The PDK used here is IHP SG13G2 with a modified .lib file: the timing, capacitance and power values were changed, while the .lef, .gds and wire RC files are unchanged. All results below are for the modified .lib, and differ from what the original PDK gives.

$ cat config.mk
export PLATFORM = ihp-sg13g2
export DESIGN_NAME = spi_master_flat
export DESIGN_NICKNAME = d
export VERILOG_FILES = /design/src/rtl/spi_pkg.sv /design/src/rtl/spi_if.sv /design/src/rtl/spi_shifter.sv /design/src/rtl/spi_master.sv /design/src/flat_wrapper.sv
export SDC_FILE = /design/constraint.sdc
export NUM_CORES = 1
export LEC_CHECK = 0
export BUFFER_PORTS_ARGS = -buffer_cell sg13g2_buf_2
export CORE_UTILIZATION = 52
export CTS_BUF_LIST = sg13g2_buf_8 sg13g2_buf_16
export DETAILED_ROUTE_END_ITERATION = 8
export LIB_FILES = /design/modified/sg13g2_stdcell_typ_1p20V_25C.lib
export PLACE_DENSITY = 0.89
export SYNTH_ARGS = -nofsm -noshare
export SYNTH_HDL_FRONTEND = slang
export SYNTH_SLANG_ARGS = --single-unit
export TNS_END_PERCENT = 20
$ cat constraint.sdc
create_clock -name clk -period 1.7 [get_ports clk]
set_input_delay 0 -clock clk [delete_from_list [all_inputs] [get_ports clk]]
set_output_delay 0 -clock clk [all_outputs]
set_load 0.03 [all_outputs]
$ cat src/rtl/spi_pkg.sv
// Shared types and constants for the clocked-SS serial link initiator.
package spi_pkg;

  typedef enum logic [2:0] {
    IDLE     = 3'd0,
    SELECT   = 3'd1,
    CMD      = 3'd2,
    WR_SHIFT = 3'd3,
    WR_HOLD  = 3'd4,
    RD_SHIFT = 3'd5,
    GAP      = 3'd6
  } state_e;

  localparam logic       CMD_WR      = 1'b0;
  localparam logic       CMD_RD      = 1'b1;
  localparam int         DEF_WR_BITS = 10;
  localparam int         DEF_RD_BITS = 8;
  localparam logic [1:0] SS_IDLE     = 2'b11;
  localparam logic [1:0] SS_ACTIVE   = 2'b00;

  function automatic int max2(input int a, input int b);
    return (a > b) ? a : b;
  endfunction

endpackage

$ cat src/rtl/spi_if.sv
// Command-side and link-side signals of the serial link initiator.
interface spi_if
  import spi_pkg::*;
#(
  parameter int WR_BITS = DEF_WR_BITS,
  parameter int RD_BITS = DEF_RD_BITS
) ();

  logic               start;
  logic               cmd_rd;
  logic [WR_BITS-1:0] wr_word;
  logic               MISO;
  logic [1:0]         SS_n;
  logic               MOSI;
  logic               busy;
  logic               done;
  logic               rd_valid;
  logic [RD_BITS-1:0] rd_data;

  modport master (
    input  start, cmd_rd, wr_word, MISO,
    output SS_n, MOSI, busy, done, rd_valid, rd_data
  );

  modport slave (
    output start, cmd_rd, wr_word, MISO,
    input  SS_n, MOSI, busy, done, rd_valid, rd_data
  );

endinterface

$ cat src/rtl/spi_shifter.sv
// Frame shift register: parallel load, MSB-first serial out, LSB serial-in capture.
module spi_shifter #(
  parameter int W     = 11,
  parameter int CAP_W = 8
) (
  input  logic             clk,
  input  logic             rst_n,
  input  logic             load,
  input  logic [W-1:0]     load_val,
  input  logic             shift,
  input  logic             ser_in,
  output logic             ser_out,
  output logic [CAP_W-1:0] cap_word
);

  logic [W-1:0] sr_q, sr_d;

  always_comb begin
    sr_d = sr_q;
    if (load) begin
      sr_d = load_val;
    end else if (shift) begin
      sr_d = {sr_q[W-2:0], ser_in};
    end
  end

  always_ff @(posedge clk or negedge rst_n) begin
    if (!rst_n) begin
      sr_q <= '0;
    end else begin
      sr_q <= sr_d;
    end
  end

  assign ser_out  = sr_q[W-1];
  // Includes the bit being sampled this cycle so the final capture needs no extra edge.
  assign cap_word = {sr_q[CAP_W-2:0], ser_in};

endmodule

$ cat src/rtl/spi_master.sv
// Initiator for the clocked-SS link: write and read frames, one bit per clk, all outputs registered.
module spi_master
  import spi_pkg::*;
#(
  parameter int WR_BITS    = DEF_WR_BITS,
  parameter int RD_BITS    = DEF_RD_BITS,
  parameter int GAP_CYCLES = 1
) (
  input  logic clk,
  input  logic rst_n,
  spi_if.master bus
);

  localparam int SH_W  = max2(WR_BITS, RD_BITS) + 1;
  localparam int CNT_W = $clog2(max2(max2(WR_BITS, RD_BITS), GAP_CYCLES) + 1);

  state_e             state_q, state_d;
  logic [CNT_W-1:0]   cnt_q, cnt_d;
  logic               cmd_q, cmd_d;
  logic [1:0]         ss_q, ss_d;
  logic               mosi_q, mosi_d;
  logic               busy_q, busy_d;
  logic               done_q, done_d;
  logic               rd_valid_q, rd_valid_d;
  logic [RD_BITS-1:0] rd_data_q, rd_data_d;

  logic               sh_load, sh_shift, sh_out;
  logic [SH_W-1:0]    sh_load_val;
  logic [RD_BITS-1:0] sh_cap;

  spi_shifter #(
    .W     (SH_W),
    .CAP_W (RD_BITS)
  ) u_shifter (
    .clk      (clk),
    .rst_n    (rst_n),
    .load     (sh_load),
    .load_val (sh_load_val),
    .shift    (sh_shift),
    .ser_in   (bus.MISO),
    .ser_out  (sh_out),
    .cap_word (sh_cap)
  );

  always_comb begin
    sh_load_val                      = '0;
    sh_load_val[SH_W-1]              = bus.cmd_rd;
    sh_load_val[SH_W-2 -: WR_BITS]   = bus.wr_word;
  end

  // Outputs are computed for the state being entered, so they register alongside it.
  always_comb begin
    state_d    = state_q;
    cmd_d      = cmd_q;
    mosi_d     = 1'b0;
    done_d     = 1'b0;
    rd_valid_d = 1'b0;
    rd_data_d  = rd_data_q;
    sh_load    = 1'b0;
    sh_shift   = 1'b0;

    case (state_q)
      IDLE: begin
        if (bus.start) begin
          state_d = SELECT;
          cmd_d   = bus.cmd_rd;
          sh_load = 1'b1;
        end
      end
      SELECT: begin
        state_d  = CMD;
        mosi_d   = sh_out;
        sh_shift = 1'b1;
      end
      CMD: begin
        if (cmd_q == CMD_RD) begin
          state_d = RD_SHIFT;
        end else begin
          state_d  = WR_SHIFT;
          mosi_d   = sh_out;
          sh_shift = 1'b1;
        end
      end
      WR_SHIFT: begin
        if (cnt_q == CNT_W'(WR_BITS - 1)) begin
          state_d = WR_HOLD;
        end else begin
          mosi_d   = sh_out;
          sh_shift = 1'b1;
        end
      end
      WR_HOLD: begin
        state_d = GAP;
        done_d  = 1'b1;
      end
      RD_SHIFT: begin
        sh_shift = 1'b1;
        if (cnt_q == CNT_W'(RD_BITS - 1)) begin
          state_d    = GAP;
          done_d     = 1'b1;
          rd_valid_d = 1'b1;
          rd_data_d  = sh_cap;
        end
      end
      GAP: begin
        // A start seen in the final gap cycle launches the next frame directly,
        // keeping the SS_n-high spacing at exactly GAP_CYCLES.
        if (cnt_q == CNT_W'(GAP_CYCLES - 1)) begin
          if (bus.start) begin
            state_d = SELECT;
            cmd_d   = bus.cmd_rd;
            sh_load = 1'b1;
          end else begin
            state_d = IDLE;
          end
        end
      end
      default: begin
        state_d   = IDLE;
        cmd_d     = 1'b0;
        rd_data_d = '0;
      end
    endcase

    if (state_d != state_q) begin
      cnt_d = '0;
    end else if (cnt_q != {CNT_W{1'b1}}) begin
      cnt_d = cnt_q + 1'b1;
    end else begin
      cnt_d = cnt_q;
    end

    case (state_d)
      SELECT, CMD, WR_SHIFT, WR_HOLD, RD_SHIFT: ss_d = SS_ACTIVE;
      default:                                  ss_d = SS_IDLE;
    endcase

    busy_d = (state_d != IDLE);
  end

  always_ff @(posedge clk or negedge rst_n) begin
    if (!rst_n) begin
      state_q    <= IDLE;
      cnt_q      <= '0;
      cmd_q      <= 1'b0;
      ss_q       <= SS_IDLE;
      mosi_q     <= 1'b0;
      busy_q     <= 1'b0;
      done_q     <= 1'b0;
      rd_valid_q <= 1'b0;
      rd_data_q  <= '0;
    end else begin
      state_q    <= state_d;
      cnt_q      <= cnt_d;
      cmd_q      <= cmd_d;
      ss_q       <= ss_d;
      mosi_q     <= mosi_d;
      busy_q     <= busy_d;
      done_q     <= done_d;
      rd_valid_q <= rd_valid_d;
      rd_data_q  <= rd_data_d;
    end
  end

  assign bus.SS_n     = ss_q;
  assign bus.MOSI     = mosi_q;
  assign bus.busy     = busy_q;
  assign bus.done     = done_q;
  assign bus.rd_valid = rd_valid_q;
  assign bus.rd_data  = rd_data_q;

endmodule

$ cat src/flat_wrapper.sv
// flat-port wrapper written by rule: the top's interface ports become plain ports
module spi_master_flat import spi_pkg::*;
#(
  parameter int WR_BITS    = DEF_WR_BITS,
  parameter int RD_BITS    = DEF_RD_BITS,
  parameter int GAP_CYCLES = 1
)
  (clk, rst_n, bus_start, bus_cmd_rd, bus_wr_word, bus_MISO, bus_SS_n, bus_MOSI, bus_busy, bus_done, bus_rd_valid, bus_rd_data);
  spi_if #(.WR_BITS(WR_BITS), .RD_BITS(RD_BITS)) bus_i ();
  input  logic clk;
  input  logic rst_n;
  input wire logic [$bits(bus_i.start)-1:0] bus_start;
  input wire logic [$bits(bus_i.cmd_rd)-1:0] bus_cmd_rd;
  input wire logic [$bits(bus_i.wr_word)-1:0] bus_wr_word;
  input wire logic [$bits(bus_i.MISO)-1:0] bus_MISO;
  output wire logic [$bits(bus_i.SS_n)-1:0] bus_SS_n;
  output wire logic [$bits(bus_i.MOSI)-1:0] bus_MOSI;
  output wire logic [$bits(bus_i.busy)-1:0] bus_busy;
  output wire logic [$bits(bus_i.done)-1:0] bus_done;
  output wire logic [$bits(bus_i.rd_valid)-1:0] bus_rd_valid;
  output wire logic [$bits(bus_i.rd_data)-1:0] bus_rd_data;
  assign bus_i.start = bus_start;
  assign bus_i.cmd_rd = bus_cmd_rd;
  assign bus_i.wr_word = bus_wr_word;
  assign bus_i.MISO = bus_MISO;
  assign bus_SS_n = bus_i.SS_n;
  assign bus_MOSI = bus_i.MOSI;
  assign bus_busy = bus_i.busy;
  assign bus_done = bus_i.done;
  assign bus_rd_valid = bus_i.rd_valid;
  assign bus_rd_data = bus_i.rd_data;
  spi_master #(.WR_BITS(WR_BITS), .RD_BITS(RD_BITS), .GAP_CYCLES(GAP_CYCLES)) u_core (.clk(clk), .rst_n(rst_n), .bus(bus_i));
endmodule
$ cat ihp-sg13g2_excerpts/config.mk
# From ihp-sg13g2/config.mk (excerpt)
# The design's config.mk overrides what is set with ?=.
export DONT_USE_CELLS += \
sg13g2_lgcp_1 \
sg13g2_sighold \
sg13g2_slgcp_1 \
sg13g2_dfrbp_2
export MIN_ROUTING_LAYER    ?= Metal2
export MAX_ROUTING_LAYER    ?= Metal5
$ cat ihp-sg13g2_excerpts/tech.lef
# From ihp-sg13g2/lef/sg13g2_tech.lef (excerpt)
LAYER Metal2
  TYPE ROUTING ;
  DIRECTION VERTICAL ;
  PITCH 0.48 ;
  WIDTH 0.20 ;
END Metal2
LAYER Metal3
  TYPE ROUTING ;
  DIRECTION HORIZONTAL ;
  PITCH 0.42 ;
  WIDTH 0.20 ;
END Metal3
LAYER Metal4
  TYPE ROUTING ;
  DIRECTION VERTICAL ;
  PITCH 0.48 ;
  WIDTH 0.20 ;
END Metal4
LAYER Metal5
  TYPE ROUTING ;
  DIRECTION HORIZONTAL ;
  PITCH 0.42 ;
  WIDTH 0.20 ;
END Metal5
# From ihp-sg13g2/lef/sg13g2_stdcell.lef (excerpt)
SITE CoreSite
  CLASS CORE ;
  SIZE 0.48 BY 3.78 ;
END CoreSite
$ cat ihp-sg13g2_excerpts/setRC.tcl
# From ihp-sg13g2/setRC.tcl (excerpt)
# kohm/um and pF/um, for estimates until the routed wires are extracted.
set_layer_rc -layer Metal2 -resistance 2.53519E-03 -capacitance 1.69121E-04
set_layer_rc -layer Metal3 -resistance 1.54329E-03 -capacitance 1.82832E-04
set_layer_rc -layer Metal4 -resistance 6.31424E-04 -capacitance 1.66454E-04
set_layer_rc -layer Metal5 -resistance 6.84051E-04 -capacitance 8.57431E-05
set_wire_rc -signal -resistance 2.07259E-03 -capacitance 1.73072E-04
set_wire_rc -clock -resistance 2.48603E-03 -capacitance 1.44812E-04
$ cat ihp-sg13g2_excerpts/modified/cells.lib
/* Modified .lib (not the original IHP SG13G2 values) */
/* An excerpt, not the whole library; the values are the modified ones that the flow read. It holds,
   for a selection of cell families, the type with the most instances after synthesis of run 1. Some
   cells of the worst setup path after synthesis of run 1 are included. Some of that path's arcs
   have their delay table, with only the index points near the path's slews and loads. Where several
   tables fit an arc's edges, the slowest sets its delay; tables that set no delay on this path are
   left out. Further tables are examples, with their first few index points only. Everything else is
   left out. */
/* /design/modified/sg13g2_stdcell_typ_1p20V_25C.lib (modified) */
library (sg13g2_stdcell_typ_1p20V_25C) {
  delay_model : table_lookup;
  capacitive_load_unit (1,pf);
  leakage_power_unit : "1pW";
  time_unit : "1ns";
  voltage_unit : "1V";
  nom_voltage : 1.2;
  power_lut_template (POWER_7x7ds1) {
    variable_1 : input_transition_time;
    variable_2 : total_output_net_capacitance;
  }
  lu_table_template (TIMING_DELAY_7x7ds1) {
    variable_1 : input_net_transition;
    variable_2 : total_output_net_capacitance;
  }
  power_lut_template (passive_POWER_7x1ds1) {
    variable_1 : input_transition_time;
  }
  cell (sg13g2_a22oi_1) {
    area : 10.8486;
    cell_leakage_power : 147.197;
    pin (Y) {
      direction : "output";
      function : "!((A1*A2)+(B1*B2))";
      timing () {
        related_pin : "A2";
        timing_sense : negative_unate;
        timing_type : combinational;
        when : "(A1 * B1)";
        cell_fall (TIMING_DELAY_7x7ds1) {
          index_1 ("0.0186, 0.0966");
          index_2 ("0.001, 0.0234");
          values ( \
            "0.0677352, 0.200693", \
            "0.11, 0.252958" \
          );
        }
      }
      internal_power () {
        related_pin : "B2";
        rise_power (POWER_7x7ds1) {
          index_1 ("0.0186, 0.0966, 0.174");
          index_2 ("0.001, 0.0234, 0.039");
          values ( \
            "0.00287331, 0.00314463, 0.00313153", \
            "0.00257927, 0.00289356, 0.00296064", \
            "0.00263746, 0.002872, 0.00286253" \
          );
        }
      }
    }
    pin (A1) {
      direction : "input";
      capacitance : 0.00375537;
      rise_capacitance : 0.00372749;
      fall_capacitance : 0.00378325;
    }
    pin (A2) {
      direction : "input";
      capacitance : 0.00374578;
      rise_capacitance : 0.00380794;
      fall_capacitance : 0.00368364;
    }
    pin (B1) {
      direction : "input";
      capacitance : 0.00367582;
      rise_capacitance : 0.00384181;
      fall_capacitance : 0.00350985;
    }
    pin (B2) {
      direction : "input";
      capacitance : 0.00364862;
      rise_capacitance : 0.00372534;
      fall_capacitance : 0.00357192;
    }
  }
  cell (sg13g2_and2_1) {
    area : 9.072;
    cell_leakage_power : 218.8;
    pin (X) {
      direction : "output";
      function : "(A*B)";
    }
    pin (A) {
      direction : "input";
      capacitance : 0.00381384;
      rise_capacitance : 0.00381655;
      fall_capacitance : 0.00381111;
    }
    pin (B) {
      direction : "input";
      capacitance : 0.00380418;
      rise_capacitance : 0.00388425;
      fall_capacitance : 0.00372411;
    }
  }
  cell (sg13g2_and2_2) {
    area : 10.8864;
    pin (X) {
      direction : "output";
      function : "(A*B)";
      timing () {
        related_pin : "B";
        timing_sense : positive_unate;
        timing_type : combinational;
        cell_rise (TIMING_DELAY_7x7ds1) {
          index_1 ("0.0186, 0.0966, 0.174");
          index_2 ("0.001, 0.0468");
          values ( \
            "0.122662, 0.23319", \
            "0.17038, 0.28191", \
            "0.205343, 0.319365" \
          );
        }
      }
    }
    pin (A) {
      direction : "input";
      capacitance : 0.00380796;
      rise_capacitance : 0.00381396;
      fall_capacitance : 0.00380195;
    }
    pin (B) {
      direction : "input";
      capacitance : 0.00382983;
      rise_capacitance : 0.00391712;
      fall_capacitance : 0.00374254;
    }
  }
  cell (sg13g2_buf_1) {
    area : 7.2576;
    cell_leakage_power : 111.42;
    pin (X) {
      direction : "output";
      function : "A";
    }
    pin (A) {
      direction : "input";
      capacitance : 0.00237656;
      rise_capacitance : 0.00240737;
      fall_capacitance : 0.00234575;
    }
  }
  cell (sg13g2_buf_16) {
    area : 45.36;
    pin (X) {
      direction : "output";
      function : "A";
      timing () {
        related_pin : "A";
        timing_sense : positive_unate;
        timing_type : combinational;
        cell_fall (TIMING_DELAY_7x7ds1) {
          index_1 ("0.0186, 0.0966, 0.174");
          index_2 ("0.001, 0.3744");
          values ( \
            "0.0738538, 0.151585", \
            "0.117184, 0.196429", \
            "0.145953, 0.227587" \
          );
        }
      }
    }
    pin (A) {
      direction : "input";
      capacitance : 0.0179024;
      rise_capacitance : 0.0182026;
      fall_capacitance : 0.0176022;
    }
  }
  cell (sg13g2_dfrbpq_1) {
    area : 48.9888;
    cell_leakage_power : 918.929;
    pin (Q) {
      direction : "output";
      function : "IQ";
      timing () {
        related_pin : "CLK";
        timing_sense : non_unate;
        timing_type : rising_edge;
        cell_fall (TIMING_DELAY_7x7ds1) {
          index_1 ("0.0186, 0.0966, 0.174");
          index_2 ("0.001, 0.0234");
          values ( \
            "0.231428, 0.313677", \
            "0.287841, 0.370279", \
            "0.325766, 0.40816" \
          );
        }
      }
    }
    pin (CLK) {
      direction : "input";
      capacitance : 0.00398834;
      rise_capacitance : 0.00427586;
      fall_capacitance : 0.00365289;
      internal_power () {
        rise_power (passive_POWER_7x1ds1) {
          index_1 ("0.0186, 0.0966, 0.174");
          values ( \
            "0.00718042, 0.00692933, 0.00694648" \
          );
        }
      }
    }
    pin (D) {
      direction : "input";
      capacitance : 0.00204425;
      rise_capacitance : 0.00202972;
      fall_capacitance : 0.0020588;
    }
    pin (RESET_B) {
      direction : "input";
      capacitance : 0.00732479;
      rise_capacitance : 0.00733909;
      fall_capacitance : 0.00731287;
    }
    ff (IQ,IQN) {
      clear : "RESET_B'";
      clocked_on : "CLK";
      next_state : "D";
    }
  }
  cell (sg13g2_inv_1) {
    area : 5.4432;
    cell_leakage_power : 98.285;
    pin (Y) {
      direction : "output";
      function : "!(A)";
      timing () {
        related_pin : "A";
        timing_sense : negative_unate;
        timing_type : combinational;
        cell_rise (TIMING_DELAY_7x7ds1) {
          index_1 ("0.0186, 0.0966");
          index_2 ("0.001, 0.0234");
          values ( \
            "0.037839, 0.15621", \
            "0.0732935, 0.234377" \
          );
        }
      }
    }
    pin (A) {
      direction : "input";
      capacitance : 0.0041578;
      rise_capacitance : 0.00423284;
      fall_capacitance : 0.00408278;
    }
  }
  cell (sg13g2_mux2_1) {
    area : 18.144;
    cell_leakage_power : 379.362;
    pin (X) {
      direction : "output";
      function : "(!S*A0)+(S*A1)";
      timing () {
        related_pin : "A0";
        timing_sense : positive_unate;
        timing_type : combinational;
        cell_rise (TIMING_DELAY_7x7ds1) {
          index_1 ("0.0186, 0.0966, 0.174");
          index_2 ("0.001, 0.0234, 0.039");
          values ( \
            "0.10809, 0.204709, 0.265441", \
            "0.156678, 0.253753, 0.314617", \
            "0.189742, 0.288039, 0.349098" \
          );
        }
      }
    }
    pin (A0) {
      direction : "input";
      capacitance : 0.00386496;
      rise_capacitance : 0.00392398;
      fall_capacitance : 0.00380593;
    }
    pin (A1) {
      direction : "input";
      capacitance : 0.00400961;
      rise_capacitance : 0.00406839;
      fall_capacitance : 0.00395082;
    }
    pin (S) {
      direction : "input";
      capacitance : 0.00701993;
      rise_capacitance : 0.00708426;
      fall_capacitance : 0.0069556;
    }
  }
  cell (sg13g2_nand2_1) {
    area : 7.2576;
    cell_leakage_power : 97.4947;
    pin (Y) {
      direction : "output";
      function : "!(A*B)";
      timing () {
        related_pin : "A";
        timing_sense : negative_unate;
        timing_type : combinational;
        cell_rise (TIMING_DELAY_7x7ds1) {
          index_1 ("0.0186, 0.0966");
          index_2 ("0.001, 0.0234, 0.039");
          values ( \
            "0.0258985, 0.0990207, 0.148309", \
            "0.0498244, 0.147645, 0.198692" \
          );
        }
      }
    }
    pin (A) {
      direction : "input";
      capacitance : 0.00317452;
      rise_capacitance : 0.0032204;
      fall_capacitance : 0.00312864;
    }
    pin (B) {
      direction : "input";
      capacitance : 0.00327593;
      rise_capacitance : 0.00340563;
      fall_capacitance : 0.00314622;
    }
  }
  cell (sg13g2_nor2_1) {
    area : 7.2576;
    cell_leakage_power : 86.2404;
    pin (Y) {
      direction : "output";
      function : "!(A+B)";
    }
    pin (A) {
      direction : "input";
      capacitance : 0.00297987;
      rise_capacitance : 0.00295194;
      fall_capacitance : 0.0030078;
    }
    pin (B) {
      direction : "input";
      capacitance : 0.00286068;
      rise_capacitance : 0.00293291;
      fall_capacitance : 0.00278843;
    }
  }
  cell (sg13g2_nor4_2) {
    area : 21.7728;
    pin (Y) {
      direction : "output";
      function : "!(A+B+C+D)";
      timing () {
        related_pin : "C";
        timing_sense : negative_unate;
        timing_type : combinational;
        cell_rise (TIMING_DELAY_7x7ds1) {
          index_1 ("0.0186, 0.0966");
          index_2 ("0.001, 0.0468");
          values ( \
            "0.139979, 0.560754", \
            "0.176202, 0.600722" \
          );
        }
      }
    }
    pin (A) {
      direction : "input";
      capacitance : 0.0056437;
      rise_capacitance : 0.0055785;
      fall_capacitance : 0.00570889;
    }
    pin (B) {
      direction : "input";
      capacitance : 0.00560282;
      rise_capacitance : 0.00558581;
      fall_capacitance : 0.00561981;
    }
    pin (C) {
      direction : "input";
      capacitance : 0.00555862;
      rise_capacitance : 0.00558615;
      fall_capacitance : 0.00553109;
    }
    pin (D) {
      direction : "input";
      capacitance : 0.00542329;
      rise_capacitance : 0.00560431;
      fall_capacitance : 0.00524227;
    }
  }
  cell (sg13g2_o21ai_1) {
    area : 9.072;
    cell_leakage_power : 226.686;
    pin (Y) {
      direction : "output";
      function : "!((A1+A2)*B1)";
      timing () {
        related_pin : "A1";
        timing_sense : negative_unate;
        timing_type : combinational;
        cell_rise (TIMING_DELAY_7x7ds1) {
          index_1 ("0.0186, 0.0966");
          index_2 ("0.001, 0.0234, 0.039");
          values ( \
            "0.106278, 0.355567, 0.526265", \
            "0.151604, 0.407091, 0.578238" \
          );
        }
      }
      internal_power () {
        related_pin : "B1";
        rise_power (POWER_7x7ds1) {
          index_1 ("0.0186, 0.0966");
          index_2 ("0.001, 0.0234");
          values ( \
            "0.00188149, 0.00245205", \
            "0.0017111, 0.00218983" \
          );
        }
      }
    }
    pin (A1) {
      direction : "input";
      capacitance : 0.00397843;
      rise_capacitance : 0.00408773;
      fall_capacitance : 0.00386913;
    }
    pin (A2) {
      direction : "input";
      capacitance : 0.00394191;
      rise_capacitance : 0.0041625;
      fall_capacitance : 0.00372132;
    }
    pin (B1) {
      direction : "input";
      capacitance : 0.00378736;
      rise_capacitance : 0.00389355;
      fall_capacitance : 0.00368118;
    }
  }
  cell (sg13g2_or2_1) {
    area : 9.072;
    cell_leakage_power : 140.172;
    pin (X) {
      direction : "output";
      function : "(A+B)";
      timing () {
        related_pin : "A";
        timing_sense : positive_unate;
        timing_type : combinational;
        cell_rise (TIMING_DELAY_7x7ds1) {
          index_1 ("0.0186, 0.0966");
          index_2 ("0.001, 0.0234");
          values ( \
            "0.0597487, 0.129681", \
            "0.0991422, 0.16963" \
          );
        }
      }
    }
    pin (A) {
      direction : "input";
      capacitance : 0.00303656;
      rise_capacitance : 0.00302494;
      fall_capacitance : 0.00304817;
    }
    pin (B) {
      direction : "input";
      capacitance : 0.00282546;
      rise_capacitance : 0.00288922;
      fall_capacitance : 0.00276168;
    }
  }
}
The following results are with the modified .lib, not the original.
### The excerpt's cells in the synthesized netlist of run 1

Cells by type:

| cell type | count | area of all instances (um^2) |
|---|---|---|
| dfrbpq_1 | 32 | 1567.6 |
| a22oi_1 | 31 | 336.3 |
| o21ai_1 | 31 | 281.2 |
| inv_1 | 29 | 157.9 |
| nand2_1 | 14 | 101.6 |
| buf_1 | 11 | 79.8 |
| nor2_1 | 9 | 65.3 |
| and2_1 | 4 | 36.3 |
| or2_1 | 3 | 27.2 |
| buf_16 | 1 | 45.4 |
| nor4_2 | 1 | 21.8 |
| mux2_1 | 1 | 18.1 |
| and2_2 | 1 | 10.9 |
| types not in the excerpt (16) | 57 | 698.5 |
| total | 225 | 3448.0 |

### Worst setup path after synthesis of run 1, arc by arc

Ideal clock, no wire load.

| start of the path | value |
|---|---|
| path kind | register to register |
| clock arrival at the launching flip-flop | 0.0000 ns |

Arc by arc:

| cell type | arc | edges | input transition (ns) | load (pF) | cell delay (ns) | output arrival (ns) |
|---|---|---|---|---|---|---|
| dfrbpq_1 | CLK -> Q | rise -> fall | 0.0000 | 0.0176 | 0.2789 | 0.2789 |
| buf_16 | A -> X | fall -> fall | 0.0931 | 0.0297 | 0.1213 | 0.4002 |
| nor4_2 | C -> Y | fall -> rise | 0.0281 | 0.0268 | 0.3813 | 0.7815 |
| a21o_2 | A1 -> X | rise -> rise | 0.4362 | 0.0169 | 0.3362 | 1.1177 |
| and2_2 | B -> X | rise -> rise | 0.0888 | 0.0202 | 0.2124 | 1.3301 |
| buf_8 | A -> X | rise -> rise | 0.0870 | 0.0373 | 0.1210 | 1.4511 |
| a22oi_1 | A2 -> Y | rise -> fall | 0.0407 | 0.0021 | 0.0861 | 1.5372 |

| end of the path | value |
|---|---|
| arrival | 1.5372 ns |
| data required time | 1.4888 ns |
| setup slack | -0.0485 ns |

The following results are with the modified .lib, not the original.
==> flow_metrics.py, run 1 <==
metrics = {
    "setup_path": {
        "reg2reg_slack_ns": 0.06,
        "cp.required_ns": 1.70,
        "reg2reg_depth": 6,
        "startpoint_type": "flip-flop",
        "cp_max_fo": 6,
        "r2r-start": "u_core.state_q[0]",
        "worst_ep_arrival_time_ns": 1.64,
        "end_kind": "flip-flop",
        "r2r-end": "u_core.u_shifter.sr_q[10]",
        "critical_path_class": "reg2reg",
    },
    "floorplan": {
        "coreArea_mm2": 0.00644,
        "die-height_um": 116,
        "nWellTaps": 0,
        "io_pins": 29,
        "die_w_um": 116,
        "initial_core_util": 0.536,
        "dieArea_mm2": 0.0136,
        "floorplan.rows": 21,
    },
    "logic_synthesis": {
        "synth_seq_cells": 32,
        "yosys_warnings": 1,
        "syn_nets": 240,
        "syn_area_mm2": 0.00345,
        "syn_area_per_cell_um2": 15.3,
        "synth-seq-area-share": 0.455,
        "post_synth_num_cell_types": 29,
        "netlist_instances": 225,
    },
    "pwr": {
        "p_per_area_mw_per_mm2": 688,
        "peakVddDrop_mv": 4.69,
        "p_leak_nw": 214,
        "power_mw": 2.99,
    },
    "place": {
        "dpl_cell_area_mm2": 0.00390,
        "place_hpwl_um": 5150,
        "finalWeightedCongestion": 0.473,
        "dp_cells": 281,
        "portBuffers": 28,
    },
    "finish": {
        "post-route-util": 0.676,
        "fin_area_mm2": 0.00435,
        "diodes": 0,
        "num-fill-cells": 297,
        "syn2layout_area_growth_pct": 26.2,
        "final_cells": 307,
        "final_cell_mix": "37 x buf_2, 37 x buf_1, 34 x inv_1",
        "drive_above_1_share": 0.267,
        "nets": 317,
    },
    "drt": {
        "wl_um": 7150,
        "drcViolationCount": 0,
        "via_count": 2002,
        "post_drt_wl_per_cell_um": 23.3,
        "drtIter0Drc": 229,
        "firstDrtPassIters": 4,
        "metal2_length_um": 3650,
        "viasPerCell": 6.52,
        "wl_metal4_um": 347,
        "ant_nets": 0,
        "wl_metal3_um": 3150,
    },
    "clock_network": {
        "numCtsBuffers": 9,
        "clk_transition_reported_paths_ns": 0.04,
        "cts-root-buf": "buf_8",
        "cts_max_path_buffers": 2,
        "cts_hold_buf": 0,
        "insertion_delay_ns": 0.21,
        "htree_levels": 3,
        "cts.sinks": 32,
        "cts_tree": "done",
    },
    "sta": {
        "fin_setup_tns_ns": 0,
        "drv_fanout": 0,
        "hold_violations": 0,
        "report.final.slew_viol_count": 0,
        "post-route-period-util": 0.965,
        "clock.fmax_mhz": 610,
        "fin_skew_ns": 0.00547,
        "finalSetupViolations": 0,
        "fin_crit_ns": 1.64,
        "slew_headroom": 0.858,
        "worst_pin_slew_ns": 0.357,
    },
    "global_routing": {
        "antenna_found_initial": 0,
        "grt_max_degree": 9,
        "grt_remaining_overflow": 0,
        "grt_pass1_vias": 1881,
        "grt_usage": 0.0706,
        "grt_pass1_wl_um": 11000,
    },
    "worst_hold_path": {
        "hp-class": "in2reg",
        "hp-start": "bus_cmd_rd",
        "hold_depth": 2,
        "hold_end": "u_core.cmd_q",
    },
    "run": {
        "drv_cap": 0,
    },
    "run_status": {
        "status": "complete, no violations",
    },
}
## final cells by class
class	instances	area (um^2)	share of cell area
clock buffers	9	212	0.0488
repair buffers	84	795	0.183
multi-input cells	146	1570	0.361
flip-flops and latches	32	1580	0.362
clock inverters	7	38.1	0.00875
inverters	29	161	0.0371
## where the power goes
part / internal, mW / total [mW] / switching (mW)
clock network: 0.350 / 0.626 / 0.276
registers: 0.890 / 1.02 / 0.135
logic: 0.496 / 1.34 / 0.847
## kinds of logic (layout without fill, tap and decap cells)
family / Yosys count / count (layout) / synth area share
AO/OA/AOI/OAI: 91 / 91 / 0.285
buffers and inverters: 47 / 129 / 0.111
flip-flops: 32 / 32 / 0.455
multiplexers: 1 / 1 / 0.00526
AND/OR/NAND/NOR: 54 / 54 / 0.145
## sequential cells by signal, summed over array words and instances (netlist names)
signal / count
u_core.bus.MOSI: 1
u_core.bus.SS_n: 1
u_core.bus.busy: 1
u_core.bus.done: 1
u_core.bus.rd_data: 8
u_core.bus.rd_valid: 1
u_core.cmd_q: 1
u_core.cnt_q: 4
u_core.state_q: 3
u_core.u_shifter.sr_q: 11
## stage by stage
stage / hold WS, ns / setup slack (ns)
global placement: 0.277 / 0.0105
CTS: 0.0583 / 0.00364
floorplan: 0.146 / -0.0334
detailed placement: 0.283 / -0.114
finish: 0.0632 / 0.0595
global route: 0.0633 / -0.0631
## synthesized netlist by cell type
library cell,count,share of area
and2_2,1,0.0032
and2_1,4,0.011
buf_16,1,0.013
nand2b_1,4,0.011
o21ai_1,31,0.082
buf_2,3,0.0079
nor2b_2,2,0.0074
nor4_2,1,0.0063
a221oi_1,15,0.063
a21oi_1,9,0.024
nor3_2,2,0.0095
buf_8,3,0.021
nor3_1,3,0.0079
inv_1,29,0.046
and3_2,1,0.0037
nand2_1,14,0.029
nor4_1,4,0.013
nand4_1,1,0.0032
dfrbpq_1,32,0.45
nor2b_1,1,0.0026
a22oi_1,31,0.098
or2_1,3,0.0079
a21o_2,1,0.0042
nor2_1,9,0.019
nand2_2,1,0.0032
a21o_1,4,0.015
mux2_1,1,0.0053
nand3_1,3,0.0079
buf_1,11,0.023
## routing by layer
metal,share of wire,GRT usage
Metal2,0.51,0.186
Metal3,0.44,0.107
Metal4,0.049,0
Metal5,0.00056,0
## worst max-delay path, stage by stage, from the launching register on
cell and delay [ns]:
dfrbpq_2 0.32, buf_1 0.11, buf_1 0.15, buf_1 0.19
a221oi_1 0.33, a22oi_1 0.18, a22oi_1 0.15
## timing repair
item | 4_1_cts | 5_1_grt
pin swaps | 1 | 11
setup buffers | 1 | 9
setup endpoints to repair | 18 | 27
gates resized for setup | 7 | 19
## how the worst max path moves through the flow
| stage | start | end | slack (ns) | cells after the start |
|---|---|---|---|---|
| after floorplan | u_core.cnt_q[1] | u_core.u_shifter.sr_q[1] | -0.03 | 6 |
| after global placement | u_core.cnt_q[2] | u_core.u_shifter.sr_q[7] | 0.01 | 5 |
| after detailed placement | u_core.state_q[0] | u_core.cnt_q[1] | -0.11 | 6 |
| after CTS | u_core.state_q[0] | u_core.u_shifter.sr_q[5] | 0.004 | 7 |
| after global routing | u_core.state_q[0] | u_core.u_shifter.sr_q[10] | -0.06 | 6 |
| final | u_core.state_q[0] | u_core.u_shifter.sr_q[10] | 0.06 | 6 |
No activity file was read; power rests on OpenSTA's default activity.
==> inputs of run 2 (changes only) <==
--- a/config.mk
+++ b/config.mk
@@ -6,6 +6,7 @@
 export NUM_CORES = 1
 export LEC_CHECK = 0
 export BUFFER_PORTS_ARGS = -buffer_cell sg13g2_buf_2
+export CORE_MARGIN = 35
 export CORE_UTILIZATION = 52
 export CTS_BUF_LIST = sg13g2_buf_8 sg13g2_buf_16
 export DETAILED_ROUTE_END_ITERATION = 8
The following results are with the modified .lib, not the original.
==> flow_metrics.py, run 2 (same netlist as run 1, synthesis figures left out) <==
metrics = {
    "finish": {
        "diodes": 0,
        "fin_area_mm2": 0.00423,
        "drive_above_1_share": 0.254,
        "num-fill-cells": 294,
        "final_cells": 303,
        "final_common_cell": "buf_2",
        "largest-register": "u_core.u_shifter.sr_q",
        "syn2layout_area_growth_pct": 22.7,
        "final_cell_mix": "42 x buf_2, 34 x inv_1, 32 x buf_1",
        "nets": 313,
        "largest_reg_flops": 11,
    },
    "drt": {
        "viasPerCell": 6.35,
        "wl_um": 7690,
        "wl_metal4_um": 379,
        "wl_metal3_um": 3120,
        "drcViolationCount": 0,
        "ant_nets": 0,
        "metal2_length_um": 4190,
        "post_drt_wl_per_cell_um": 25.4,
        "via_count": 1923,
        "drtIter0Drc": 169,
        "firstDrtPassIters": 4,
    },
    "pwr": {
        "internal_power_mw": 1.68,
        "power_mw": 2.91,
        "swShare": 0.421,
        "power.net_switching_mw": 1.22,
        "peakVddDrop_mv": 9.75,
        "clockPowerShare": 0.211,
        "p_leak_nw": 194,
        "combPwrFrac": 0.437,
        "p_per_area_mw_per_mm2": 687,
        "pwr-share-seq": 0.352,
    },
    "setup_path": {
        "cp-endpoint": "u_core.cmd_q",
        "cp_max_fo": 7,
        "startpoint_type": "flip-flop",
        "reg2reg_slack_ns": 0.06,
        "critical_path_class": "reg2reg",
        "worst_ep_arrival_time_ns": 1.67,
        "cp.required_ns": 1.73,
        "cp-startpoint": "u_core.cnt_q[0]",
        "end_kind": "flip-flop",
        "r2r-start": "u_core.cnt_q[0]",
        "reg2reg_depth": 5,
        "r2r-end": "u_core.cmd_q",
    },
    "global_routing": {
        "grt_pass1_vias": 1740,
        "antenna_found_initial": 0,
        "grt_pass1_wl_um": 11400,
        "grt_remaining_overflow": 0,
        "grt_max_degree": 9,
        "grt_usage": 0.0431,
    },
    "floorplan": {
        "dieArea_mm2": 0.0229,
        "die-height_um": 151,
        "initial_core_util": 0.562,
        "die_w_um": 151,
        "io_pins": 29,
        "nWellTaps": 0,
        "floorplan.rows": 20,
        "coreArea_mm2": 0.00613,
    },
    "clock_network": {
        "htree_levels": 3,
        "insertion_delay_ns": 0.21,
        "cts_tree": "done",
        "cts-root-buf": "buf_8",
        "cts.sinks": 32,
        "cts_max_path_buffers": 2,
        "numCtsBuffers": 9,
        "clk_transition_reported_paths_ns": 0.03,
    },
    "sta": {
        "report.final.slew_viol_count": 0,
        "hold_violations": 0,
        "clock.fmax_mhz": 609,
        "fin_skew_ns": 0.00352,
        "drv_fanout": 0,
        "worst_pin_slew_ns": 0.374,
        "fin_crit_ns": 1.64,
        "fin_setup_tns_ns": 0,
        "slew_headroom": 0.851,
        "post-route-period-util": 0.965,
        "finalSetupViolations": 0,
        "setup_slack_ns": 0.0589,
    },
    "worst_hold_path": {
        "hp-class": "in2reg",
    },
    "place": {
        "preCtsSetupSlack_ns": -0.0545,
        "portBuffers": 28,
        "finalWeightedCongestion": 0.497,
        "place_hpwl_um": 5710,
        "dpl_cell_area_mm2": 0.00386,
        "dp_cells": 281,
    },
    "run_status": {
        "status": "complete, no violations",
    },
    "run": {
        "drv_cap": 0,
    },
}
==> run 2: cell types whose count changed in the layout (fill, tap and decap cells not counted), moves of 2 or more <==
cell	change
buf_4	-2
nor4_2	-4
buf_1	-5
nor4_1	+4
buf_8	-2
buf_2	+5
==> run 2: routing by layer <==
metal,global-route usage,share of wire
Metal2,0.113,0.54
Metal3,0.0649,0.41
Metal4,0,0.049
Metal5,0,0
==> run 2: worst max-delay path, stage by stage (launching register included) <==
cell,delay [ns]
dfrbpq_1,0.32
nor4_2,0.31
a21o_2,0.34
and2_2,0.23
buf_2,0.12
a21o_1,0.14
==> run 2: worst min-delay path by stage <==
stage / slack, ns / cells after the start / end / start
floorplan: 0.15 / 0 / u_core.bus.MOSI / rst_n
global placement: 0.28 / 2 / u_core.cmd_q / bus_cmd_rd
detailed placement: 0.28 / 2 / u_core.cmd_q / bus_cmd_rd
CTS: 0.05 / 2 / u_core.cmd_q / bus_cmd_rd
global route: 0.05 / 2 / u_core.cmd_q / bus_cmd_rd
finish: 0.06 / 2 / u_core.cmd_q / bus_cmd_rd
==> run 2: final cells by class <==
type	count	area, um^2	share of cell area
Clock buffer	9	212	0.0502
Timing Repair Buffer	80	728	0.172
Multi-Input combinational cell	146	1520	0.359
Inverter	29	161	0.0381
Sequential cell	32	1570	0.372
Clock inverter	7	38.1	0.00900
==> run 2: timing repair <==
action / 4_1_cts / 5_1_grt
hold endpoints to repair: 0 / 0
pin swaps: 0 / 10
hold buffers: 0 / 0
setup endpoints to repair: 11 / 21
setup buffers: 0 / 6
gates resized for setup: 4 / 22
==> run 2: per-stage QoR <==
stage | utilization | hold WS [ns]
CTS | 0.673 | 0.0540
finish | 0.690 | 0.0608
detailed placement | 0.630 | 0.283
global route | 0.690 | 0.0515
global placement | 0.630 | 0.277
floorplan | - | 0.146
==> run 2: power groups by stage <==
stage	Combinational [mW]	Clock [mW]	Sequential, mW
6_report	1.27	0.614	1.02
5_1_grt	1.39	0.654	1.04
4_1_cts	1.18	0.623	1.01
3_5_place_dp	1.15	0	1.02
3_3_place_gp	1.11	0	1.01
2_1_floorplan	0.839	0	1.02
==> inputs of run 3 (changes only) <==
--- a/config.mk
+++ b/config.mk
@@ -5,13 +5,13 @@
 export SDC_FILE = /design/constraint.sdc
 export NUM_CORES = 1
 export LEC_CHECK = 0
+export ABC_AREA = 1
 export BUFFER_PORTS_ARGS = -buffer_cell sg13g2_buf_2
-export CORE_MARGIN = 35
-export CORE_UTILIZATION = 52
+export CORE_UTILIZATION = 50
 export CTS_BUF_LIST = sg13g2_buf_8 sg13g2_buf_16
 export DETAILED_ROUTE_END_ITERATION = 8
 export LIB_FILES = /design/modified/sg13g2_stdcell_typ_1p20V_25C.lib
-export PLACE_DENSITY = 0.89
+export PLACE_DENSITY = 0.88
 export SYNTH_ARGS = -nofsm -noshare
 export SYNTH_HDL_FRONTEND = slang
 export SYNTH_SLANG_ARGS = --single-unit
The following results are with the modified .lib, not the original.
==> flow_metrics.py, run 3 <==
metrics = {
    "pwr": {
        "peakVddDrop_mv": 6.59,
        "p_leak_nw": 174,
        "p_per_area_mw_per_mm2": 751,
        "power_mw": 2.89,
    },
    "floorplan": {
        "initial_core_util": 0.536,
        "dieArea_mm2": 0.0125,
        "die-height_um": 112,
        "nWellTaps": 0,
        "floorplan.rows": 19,
        "coreArea_mm2": 0.00548,
        "io_pins": 29,
        "die_w_um": 112,
    },
    "logic_synthesis": {
        "yosys_warnings": 1,
        "yosys.area_share.simple": 0.333,
        "syn_area_mm2": 0.00294,
        "syn_area_per_cell_um2": 14.8,
        "synthMuxAreaShare": 0,
        "synth_compound_area_frac": 0.0617,
        "syn_nets": 214,
        "ys_top_cells_by_area": "dfrbpq_1 53%, nand2_1 13%, nor2_1 5.4%, nand3_1 4.6%, a21oi_1 3.4%",
        "synthFlopType": "dfrbpq_1",
        "synthTopCellsByCount": "52 x nand2_1, 32 x dfrbpq_1, 22 x nor2_1",
        "synth_seq_cells": 32,
        "synth-xor-area-share": 0,
        "synth_comb_area_leader": "simple AND/OR/NAND/NOR gates",
        "synth_top_area_frac": 0.533,
        "synth_top_area_cell": "dfrbpq_1",
        "synth-seq-area-share": 0.533,
        "synth.most_common_cell": "nand2_1",
        "netlist_instances": 199,
        "post_synth_num_cell_types": 19,
    },
    "setup_path": {
        "worst_ep_arrival_time_ns": 1.80,
        "cp_common_cell": "buf_1",
        "cp_slowest_cell": "dfrbpq_2",
        "crit_family": "buffers and inverters",
        "cpPeakStageDelay_ns": 0.32,
        "cp.required_ns": 1.72,
        "critPathBufInv": 7,
        "cp_max_fo": 4,
        "critical_path_class": "reg2reg",
        "startpoint_type": "flip-flop",
        "reg2reg_slack_ns": -0.08,
        "reg2reg_depth": 11,
        "path_cells": "nand3_1 -> nor2b_2 -> buf_1 -> buf_1 -> buf_1 -> buf_1 -> buf_1 -> buf_1 -> buf_1 -> a21oi_1 -> nor2b_2",
        "r2r-end": "u_core.cnt_q[2]",
        "end_kind": "flip-flop",
        "r2r-start": "u_core.cnt_q[0]",
    },
    "global_routing": {
        "grt_usage": 0.0637,
        "grt_pass1_wl_um": 8530,
        "grt_max_degree": 9,
        "grt_remaining_overflow": 0,
        "grt_pass1_vias": 1428,
        "antenna_found_initial": 0,
    },
    "drt": {
        "drcViolationCount": 0,
        "wl_metal4_um": 537,
        "metal2_length_um": 3170,
        "ant_nets": 0,
        "viasPerCell": 5.67,
        "post_drt_wl_per_cell_um": 22.0,
        "wl_metal3_um": 2420,
        "firstDrtPassIters": 4,
        "drtIter0Drc": 110,
        "wl_um": 6130,
        "via_count": 1576,
    },
    "finish": {
        "final_cell_mix": "50 x nand2_1, 40 x buf_1, 30 x buf_2",
        "num-fill-cells": 238,
        "diodes": 0,
        "drive_above_1_share": 0.320,
        "final_common_cell": "nand2_1",
        "fin_area_mm2": 0.00385,
        "syn2layout_area_growth_pct": 31.0,
        "largest_reg_flops": 11,
        "largest-register": "u_core.u_shifter.sr_q",
        "nets": 295,
    },
    "sta": {
        "fin_skew_ns": 0.00353,
        "hold_violations": 0,
        "slew_headroom": 0.856,
        "drv_fanout": 0,
        "report.final.slew_viol_count": 0,
        "rsz0062_at_grt": "yes",
        "clock.fmax_mhz": 563,
        "fin_crit_ns": 1.78,
        "worst_pin_slew_ns": 0.360,
        "setup_slack_ns": -0.0776,
        "post-route-period-util": 1.05,
        "finalSetupViolations": 1,
    },
    "clock_network": {
        "cts-root-buf": "buf_8",
        "insertion_delay_ns": 0.20,
        "cts_hold_buf": 0,
        "clk_transition_reported_paths_ns": 0.03,
        "cts_max_path_buffers": 2,
        "cts.sinks": 32,
        "numCtsBuffers": 9,
        "htree_levels": 3,
        "cts_tree": "done",
    },
    "run": {
        "drv_cap": 0,
    },
    "place": {
        "portBuffers": 28,
        "dpl_cell_area_mm2": 0.00331,
        "place_hpwl_um": 3920,
        "finalWeightedCongestion": 0.458,
    },
    "worst_hold_path": {
        "hold_depth": 3,
        "hold_end": "u_core.cmd_q",
        "hp-class": "in2reg",
        "hp-start": "bus_cmd_rd",
    },
    "run_status": {
        "violations": "negative setup slack",
        "status": "finished, violations left",
    },
}
[run 3: cell count changes after synthesis, moves of 6 or more]
cell,before,now
inv_1,29,18
nand2b_1,4,10
a221oi_1,15,0
a22oi_1,31,0
nand3_1,3,15
o21ai_1,31,9
nand2_2,1,8
nor2_1,9,22
nand2_1,14,52
buf_1,11,2
[run 3: area by class of cell]
type | count | area [um^2] | area share
Clock buffer | 9 | 212 | 0.0551
Inverter | 23 | 167 | 0.0434
Timing Repair Buffer | 76 | 668 | 0.173
Sequential cell | 32 | 1580 | 0.410
Multi-Input combinational cell | 138 | 1220 | 0.318
[run 3: repair_timing]
| item | 4_1_cts | 5_1_grt |
|---|---|---|
| setup buffers | 1 | 28 |
| pin swaps | 0 | 9 |
| endpoints found under the setup margin | 5 | 23 |
| gates cloned | 0 | 0 |
| gates resized for setup | 5 | 27 |
[run 3: how the worst max path moves through the flow]
stage,from,end,slack (ns),depth (start not counted)
floorplan,u_core.state_q[1],u_core.cnt_q[0],0.12,9
global placement,u_core.state_q[2],u_core.cnt_q[2],0.07,10
detailed placement,u_core.state_q[1],u_core.cnt_q[0],-0.05,11
CTS,u_core.state_q[0],u_core.u_shifter.sr_q[9],0.0004,10
global route,u_core.cnt_q[0],u_core.cnt_q[2],-0.20,11
finish,u_core.cnt_q[0],u_core.cnt_q[2],-0.08,11
[run 3: kinds of logic (layout without fill, tap and decap cells)]
| group | after synthesis | after routing |
|---|---|---|
| compound gates | 20 | 20 |
| buf+inv | 29 | 108 |
| flops | 32 | 32 |
| simple gates | 118 | 118 |
[run 3: layer usage]
metal | global-route usage | part of all wire
Metal4 | 0 | 0.088
Metal3 | 0.0940 | 0.40
Metal5 | 0 | 0
Metal2 | 0.170 | 0.52
[run 3: per-stage QoR]
| stage | TNS [ns] | instances | setup slack, ns | util | hold WS, ns |
|---|---|---|---|---|---|
| detailed placement | -0.127 | 240 | -0.0450 | 0.605 | 0.282 |
| floorplan | 0 | 199 | 0.123 | - | 0.146 |
| global placement | 0 | 240 | 0.0659 | 0.605 | 0.261 |
| CTS | 0 | 250 | 0.000363 | 0.647 | 0.0614 |
| finish | -0.0776 | 278 | -0.0776 | 0.702 | 0.0583 |
| global route | -2.48 | 278 | -0.199 | 0.702 | 0.0642 |
[run 3: where the power goes]
part	switching, mW	internal [mW]	total (mW)
clock	0.238	0.341	0.579
sequential	0.0949	0.895	0.990
combinational	0.879	0.444	1.32
total	1.21	1.68	2.89
[run 3: worst register-to-register path, delay by kind of cell (launching register included)]
kind            cells  stage delay, ns
flops               1            0.32
simple gates        3            0.55
buf+inv             7            0.65
compound gates      1            0.07
